--- config.mk ---
export PLATFORM = asap7
export DESIGN_NAME = vera_bus_responder
export DESIGN_NICKNAME = d
export VERILOG_FILES = /design/src/rtl/vera_bus_pkg.sv /design/src/rtl/vera_bus_strobe_sync.sv /design/src/rtl/vera_bus_responder.sv
export SDC_FILE = /design/constraint.sdc
export NUM_CORES = 1
export LEC_CHECK = 0
export ABC_AREA = 1
export BUFFER_PORTS_ARGS = -buffer_cell BUFx4_ASAP7_75t_R
export CAP_MARGIN = 20
export CORE_UTILIZATION = 35
export CORNER = WC
export CTS_BUF_LIST = BUFx8_ASAP7_75t_R
export CTS_CLUSTER_SIZE = 28
export DETAILED_ROUTE_END_ITERATION = 8
export MAX_ROUTING_LAYER = M5
export PLACE_DENSITY = 0.54
export SETUP_SLACK_MARGIN = 40.0
export SLEW_MARGIN = 20
export SYNTH_ARGS = -nofsm -noshare
export SYNTH_HDL_FRONTEND = slang
export SYNTH_SLANG_ARGS = --single-unit
--- constraint.sdc ---
# times in ps, capacitances in fF
create_clock -name clk -period 1161 [get_ports clk]
set_input_delay 116.1 -clock clk [delete_from_list [all_inputs] [get_ports clk]]
set_output_delay 116.1 -clock clk [all_outputs]
set_load 1 [all_outputs]
--- src/rtl/vera_bus_pkg.sv ---
// Shared types and constants for the VERA CPU-side register port.
package vera_bus_pkg;

    typedef enum logic [1:0] {
        IDLE,
        WR,
        RD
    } state_t;

    typedef enum logic [1:0] {
        EV_NONE,
        EV_AW,
        EV_DW,
        EV_DR
    } event_t;

    localparam logic        REG_ADDR      = 1'b0;
    localparam logic        REG_DATA      = 1'b1;
    localparam logic [11:0] VERA_ADDR_REG = 12'h9F2;
    localparam logic [11:0] VERA_DATA_REG = 12'h9F3;

endpackage

--- src/rtl/vera_bus_strobe_sync.sv ---
// Two-flop synchronizer for an asynchronous active-low CPU strobe, with
// rise/fall detection against one extra history flop.
module strobe_sync (
    input  logic clk,
    input  logic rst_n,
    input  logic strobe_i,
    output logic level_o,
    output logic fall_o,
    output logic rise_o
);

    logic meta_q;
    logic sync_q;
    logic last_q;

    // Reset to the idle (high) level so reset release never looks like a strobe edge.
    always_ff @(posedge clk or negedge rst_n) begin
        if (!rst_n) begin
            meta_q <= 1'b1;
            sync_q <= 1'b1;
            last_q <= 1'b1;
        end else begin
            // NOTE: non-blocking assignments make this a true 3-stage shift chain;
            // blocking ones would collapse it into a single flop.
            meta_q <= strobe_i;
            sync_q <= meta_q;
            last_q <= sync_q;
        end
    end

    assign level_o = sync_q;
    assign fall_o  = last_q & ~sync_q;
    assign rise_o  = ~last_q & sync_q;

endmodule

--- src/rtl/vera_bus_responder.sv ---
// Two-register VERA port: address pointer at 0x9F2 and an auto-incrementing
// prefetched data port at 0x9F3, driving a req/ack video-memory port.
module vera_bus_responder
    import vera_bus_pkg::*;
#(
    parameter int DW = 16,
    parameter int AW = 16
) (
    input  logic          clk,
    input  logic          rst_n,
    input  logic          rdB,
    input  logic          wrB,
    input  logic          reg_sel,
    input  logic [DW-1:0] din,
    output logic [DW-1:0] dout,
    output logic          mem_req,
    output logic          mem_we,
    output logic [AW-1:0] mem_addr,
    output logic [DW-1:0] mem_wdata,
    input  logic          mem_ack,
    input  logic [DW-1:0] mem_rdata,
    output logic          busy,
    output logic          err
);

    logic rd_lvl, rd_fall, rd_rise;
    logic wr_lvl, wr_fall, wr_rise;

    strobe_sync u_rd_sync (
        .clk     (clk),
        .rst_n   (rst_n),
        .strobe_i(rdB),
        .level_o (rd_lvl),
        .fall_o  (rd_fall),
        .rise_o  (rd_rise)
    );

    strobe_sync u_wr_sync (
        .clk     (clk),
        .rst_n   (rst_n),
        .strobe_i(wrB),
        .level_o (wr_lvl),
        .fall_o  (wr_fall),
        .rise_o  (wr_rise)
    );

    state_t        state_q, state_d;
    logic          busy_q;
    logic [AW-1:0] ptr_q, ptr_d;
    logic [DW-1:0] wdata_q, wdata_d;
    logic [DW-1:0] pref_q, pref_d;
    logic          pend_valid_q, pend_valid_d;
    event_t        pend_ev_q, pend_ev_d;
    logic [DW-1:0] pend_data_q, pend_data_d;
    logic          err_q, err_d;
    logic          rd_sel_q, rd_sel_d;
    logic          rd_armed_q, rd_armed_d;

    logic          conflict;
    event_t        new_ev, exec_ev;
    logic [DW-1:0] new_data, exec_data;

    assign conflict = ~rd_lvl & ~wr_lvl;

    always_comb begin
        // NOTE: every variable gets a default before any branch, so no path
        // leaves one unassigned and no latch is inferred.
        state_d      = state_q;
        ptr_d        = ptr_q;
        wdata_d      = wdata_q;
        pref_d       = pref_q;
        pend_valid_d = pend_valid_q;
        pend_ev_d    = pend_ev_q;
        pend_data_d  = pend_data_q;
        err_d        = err_q;
        rd_sel_d     = rd_sel_q;
        rd_armed_d   = rd_armed_q;
        new_ev       = EV_NONE;
        new_data     = '0;
        exec_ev      = EV_NONE;
        exec_data    = '0;

        // A read only counts if its falling edge was accepted, so an overlap
        // with a write cannot later turn into a spurious data-read event.
        if (conflict) begin
            err_d      = 1'b1;
            rd_armed_d = 1'b0;
        end else begin
            if (rd_fall) begin
                rd_sel_d   = reg_sel;
                rd_armed_d = 1'b1;
            end
            if (rd_rise && rd_armed_q) begin
                rd_armed_d = 1'b0;
                if (rd_sel_q == REG_DATA) new_ev = EV_DR;
            end
            if (wr_fall) begin
                if (new_ev != EV_NONE) err_d = 1'b1;
                new_ev   = (reg_sel == REG_DATA) ? EV_DW : EV_AW;
                new_data = din;
            end
        end

        // Pending work runs first on return to IDLE; a new arrival takes its slot.
        if (state_q == IDLE) begin
            if (pend_valid_q) begin
                exec_ev      = pend_ev_q;
                exec_data    = pend_data_q;
                pend_valid_d = 1'b0;
                if (new_ev != EV_NONE) begin
                    pend_valid_d = 1'b1;
                    pend_ev_d    = new_ev;
                    pend_data_d  = new_data;
                end
            end else begin
                exec_ev   = new_ev;
                exec_data = new_data;
            end
        end else if (new_ev != EV_NONE) begin
            if (pend_valid_q) begin
                err_d = 1'b1;
            end else begin
                pend_valid_d = 1'b1;
                pend_ev_d    = new_ev;
                pend_data_d  = new_data;
            end
        end

        case (state_q)
            IDLE: begin
                case (exec_ev)
                    EV_AW: begin
                        ptr_d   = exec_data[AW-1:0];
                        state_d = RD;
                    end
                    EV_DW: begin
                        wdata_d = exec_data;
                        state_d = WR;
                    end
                    EV_DR: begin
                        ptr_d   = ptr_q + AW'(1);
                        state_d = RD;
                    end
                    default: ;
                endcase
            end
            WR: begin
                if (mem_ack) begin
                    ptr_d   = ptr_q + AW'(1);
                    state_d = RD;
                end
            end
            RD: begin
                if (mem_ack) begin
                    pref_d  = mem_rdata;
                    state_d = IDLE;
                end
            end
            default: state_d = IDLE;
        endcase
    end

    always_ff @(posedge clk or negedge rst_n) begin
        if (!rst_n) begin
            state_q      <= IDLE;
            busy_q       <= 1'b0;
            ptr_q        <= '0;
            wdata_q      <= '0;
            pref_q       <= '0;
            pend_valid_q <= 1'b0;
            pend_ev_q    <= EV_NONE;
            pend_data_q  <= '0;
            err_q        <= 1'b0;
            rd_sel_q     <= REG_ADDR;
            rd_armed_q   <= 1'b0;
        end else begin
            state_q      <= state_d;
            busy_q       <= (state_d != IDLE);
            ptr_q        <= ptr_d;
            wdata_q      <= wdata_d;
            pref_q       <= pref_d;
            pend_valid_q <= pend_valid_d;
            pend_ev_q    <= pend_ev_d;
            pend_data_q  <= pend_data_d;
            err_q        <= err_d;
            rd_sel_q     <= rd_sel_d;
            rd_armed_q   <= rd_armed_d;
        end
    end

    // Request fields come straight from state and registers, so they hold still until ack.
    assign mem_req   = (state_q != IDLE);
    assign mem_we    = (state_q == WR);
    assign mem_addr  = ptr_q;
    assign mem_wdata = wdata_q;
    assign busy      = busy_q;
    assign err       = err_q;
    assign dout      = (reg_sel == REG_DATA) ? pref_q : DW'(ptr_q);

endmodule

==> results_tabular.tex <==
\begin{tabular}{lr}
\hline
Metric & Value \\
\hline
\multicolumn{2}{l}{\textbf{Status}} \\
Run status & finished, final reports clean \\
\multicolumn{2}{l}{\textbf{Clocking}} \\
CTS tree & done \\
Hold-fix buffers at CTS & 0 \\
Clock buffer count from CTS & 9 \\
TritonCTS Sinks & between 70 and 80 \\
Clock root cell & BUFx8\_ASAP7\_75t\_R \\
Clock transition at the registers of the reported paths & approximately 24 ps \\
Clock latency on the worst-skew pair & approximately 77 ps \\
Post-CTS setup-driven buffer insertion count & 0 \\
Maximum buffer depth of the clock tree & 2 \\
Gates resized, CTS repair & 0 \\
Maximum level of the CTS H-tree & 3 \\
\multicolumn{2}{l}{\textbf{Power and ir drop}} \\
Power per cell area & approximately 4000 mW/mm\^{}2 \\
Static power due to leakage & $\sim$850 nW \\
Max VDD drop & roughly 0.00084 V \\
\multicolumn{2}{l}{\textbf{Synth}} \\
Post-synthesis instance area & 66.51 sq um \\
Xor/xnor cell area share of the yosys netlist & under 10\% \\
Mean post-synth cell area & 0.1344 sq um \\
Portion of the post-synthesis area used by sequential elements & between 40\% and 50\% \\
Adder-Cell Fraction of Synth Area & less than 1\% \\
Simple-Gate Fraction of Synth Area & between 20\% and 30\% \\
Top-area cell type share of the netlist area & between 40\% and 50\% \\
Synth top area cells & DFFASRHQNx1\_ASAP7\_75t\_R, NOR2x1\_ASAP7\_75t\_R, AO21x1\_ASAP7\_75t\_R \\
Number of distinct library cell variants in the gate-level netlist after synthesis & 28 \\
Cell taking the most area after synthesis & DFFASRHQNx1\_ASAP7\_75t\_R \\
Yosys warning count & 1 \\
Compound-Gate Fraction of Synth Area & between 15 and 20\% \\
Synthesized flop and latch total & between 70 and 80 \\
Dominant combinational cell family by area after synthesis & simple AND/OR/NAND/NOR gates \\
Mapped Cells & 495 \\
\multicolumn{2}{l}{\textbf{Detailed routing}} \\
Detailed-routing iteration count for the pre-antenna-repair pass & 3 \\
Remaining design rule violation count & 0 \\
Antenna violation net count after detailed routing & 0 \\
Vias per inst & between 6 and 7 \\
Vias after detailed routing & between 4000 and 5000 \\
Initial DRC count & 97 \\
Aggregate routed wire length & between 1000 and 1500 um \\
Wirelength per Cell & about 1.8 um \\
\multicolumn{2}{l}{\textbf{Critical path}} \\
Startpoint type of the worst setup path & flop \\
Class of the most critical setup path & flop to flop \\
Reg-to-reg critical path endpoint & mem\_addr[12] \\
Worst path arrival time & slightly below 800 ps \\
Worst Setup EP & mem\_addr[12] \\
Critical Path Sink Type & flop \\
FF-to-FF setup slack & 431 ps \\
Critical path launch point & pend\_valid\_q \\
Data required time of the critical path & 1208 ps \\
Critical path fanouts, max & 30 \\
Register-to-Register Path Depth & 10 \\
R2r startpoint & pend\_valid\_q \\
\multicolumn{2}{l}{\textbf{Cells and area}} \\
Leading cell types in the layout, fill and taps excluded & NOR2x1\_ASAP7\_75t\_R, BUFx4\_ASAP7\_75t\_R, DFFASRHQNx1\_ASAP7\_75t\_R, TIEHIx1\_ASAP7\_75t\_R, AO21x1\_ASAP7\_75t\_R \\
Area added between synthesis and finish & 25.19\% \\
Commonest non-fill, non-tap cell in the layout & NOR2x1\_ASAP7\_75t\_R \\
Proportion of layout cells with a drive suffix above 1 & 24.25\% \\
Diode count & 0 \\
Multi-input gate area in the final layout & 30.78 sq um \\
Filler cells & between 900 and 1000 \\
Fin nets & $\sim$700 \\
Footprint of the flip-flops and latches & approximately 30 sq um \\
Share of the core filled with cells & 44.97\% \\
\multicolumn{2}{l}{\textbf{Floorplan}} \\
Number of placed I/O pins & 90 \\
Starting utilization of the core area & between 30\% and 40\% \\
DIE AREA & 249.2 sq um \\
Core Footprint & 185.2 sq um \\
Die X-Extent & approximately 16 um \\
Placement Rows & 50 \\
Die outline height & around 16 um \\
\multicolumn{2}{l}{\textbf{Global route}} \\
Maximum number of pins on one net before global-route repair & 54 \\
Leftover overflow at the end of global routing & 0 \\
First-pass GRT wire length & roughly 2200 um \\
Number of global-route vias before repair & 4478 \\
Global-route usage over all layers & a little under a tenth \\
\multicolumn{2}{l}{\textbf{Place}} \\
Post-DP HPWL & 1036 um \\
Number of input and output port buffers inserted & just under 90 \\
Placer congestion estimate & around 0.6 \\
\multicolumn{2}{l}{\textbf{STA}} \\
Final max-slew violation count & 0 \\
Tcrit/Tclk final & between 60\% and 70\% \\
RSZ-0062 raised after global routing & false \\
Endpoints failing hold & 0 \\
Slew at the pin closest to its max-slew limit & 227.3 ps \\
Final min period & around 730 ps \\
Accumulated negative setup slack & 0 ps \\
Max\_slew headroom & 28.97\% \\
Count of final setup violators & 0 \\
Clock skew & about 4.6 ps \\
Achievable Freq & 1371 MHz \\
\multicolumn{2}{l}{\textbf{Flow run}} \\
Number of max-cap violations & 0 \\
\multicolumn{2}{l}{\textbf{Min path}} \\
Hold WC Path Type & input pin to flop \\
Hold path depth & 1 \\
\hline
\end{tabular}
worst max-delay path, stage by stage (launching register included):
cell,delay [ps]
DFFASRHQNx1_ASAP7_75t_R,80
BUFx2_ASAP7_75t_R,107
INVx1_ASAP7_75t_R,126
NAND2x1_ASAP7_75t_R,54
AOI21x1_ASAP7_75t_R,32
NOR2x1_ASAP7_75t_R,18
BUFx2_ASAP7_75t_R,96
INVx2_ASAP7_75t_R,101
OAI21x1_ASAP7_75t_R,38
NAND2x1_ASAP7_75t_R,22
NAND2x1_ASAP7_75t_R,18
metal layers:
metal	vias up	global-route usage, %	routed length [um]
M7	-	-	0
M6	0	-	0
M5	0	2.991	82
M4	80	1.654	70
M3	201	14.45	690
M2	2551	15.05	537
M1	1802	-	-
how the worst min path moves through the flow:
stage	startpoint	end	slack (ps)
after floorplan	u_rd_sync.meta_q	u_rd_sync.level_o	67
after detailed placement	u_rd_sync.meta_q	u_rd_sync.level_o	68
final	wrB	u_wr_sync.meta_q	50
after global placement	u_rd_sync.meta_q	u_rd_sync.level_o	68
after CTS	wrB	u_wr_sync.meta_q	47
after global routing	rdB	u_rd_sync.meta_q	44
cell usage after synthesis (all sizes together):
library cell / count
OA21: 18
OR3: 7
AOI21: 15
NAND2: 42
OAI21: 11
NOR2: 97
AND2: 5
INV: 77
OAI22: 4
AOI22: 6
XOR2: 11
AND3: 15
BUF: 24
NAND3: 5
MAJ: 1
NOR3: 1
DFFASRHQN: 79
TIEHI: 1
AO31: 1
AO21: 73
OR2: 2
area by class of cell:
type	count	share of cell area (%)
Multi-Input combinational cell	314	36.96
Sequential cell	79	35.97
Inverter	77	4.185
Timing Repair Buffer	99	12.27
Clock buffer	13	2.732
Tap cell	100	3.502
Tie cell	79	4.150
Clock inverter	3	0.2276
per-stage QoR:
stage	worst slack [ps]	hold slack (ps)	instance area, sq um	power (mW)	cells
after floorplan	702.0	67.23	69.93	0.2360	573
after global placement	438.6	67.86	80.10	0.2800	744
after detailed placement	422.8	68.50	80.10	0.2816	744
after CTS	422.6	47.06	82.57	0.3345	760
after global routing	394.1	43.82	83.27	0.3476	764
final	431.5	50.32	83.27	0.3330	764
state kept, by name, summed over array words and instances, names as in the netlist, 2 cells and up:
name,flops
mem_addr,16
mem_wdata,16
pend_data_q,16
pref_q,16
pend_ev_q,2
state_q,2
kinds of logic (layout without fill, tap and decap cells):
family | count (synthesis) | in the layout
fa+ha+maj | 1 | 1
compound gates | 128 | 128
xor+xnor | 11 | 11
simple gates | 174 | 174
other cells | 1 | 79
flops | 79 | 79
buf+inv | 101 | 192
power by group:
group	internal (mW)	total, mW	switching [mW]	leakage, nW
sequential	0.0944	0.113	0.0188	178
clock	0.0302	0.0523	0.0220	45.4
combinational	0.0855	0.167	0.0813	625
total	0.210	0.333	0.122	848
No activity file was read; power rests on OpenSTA's default activity.
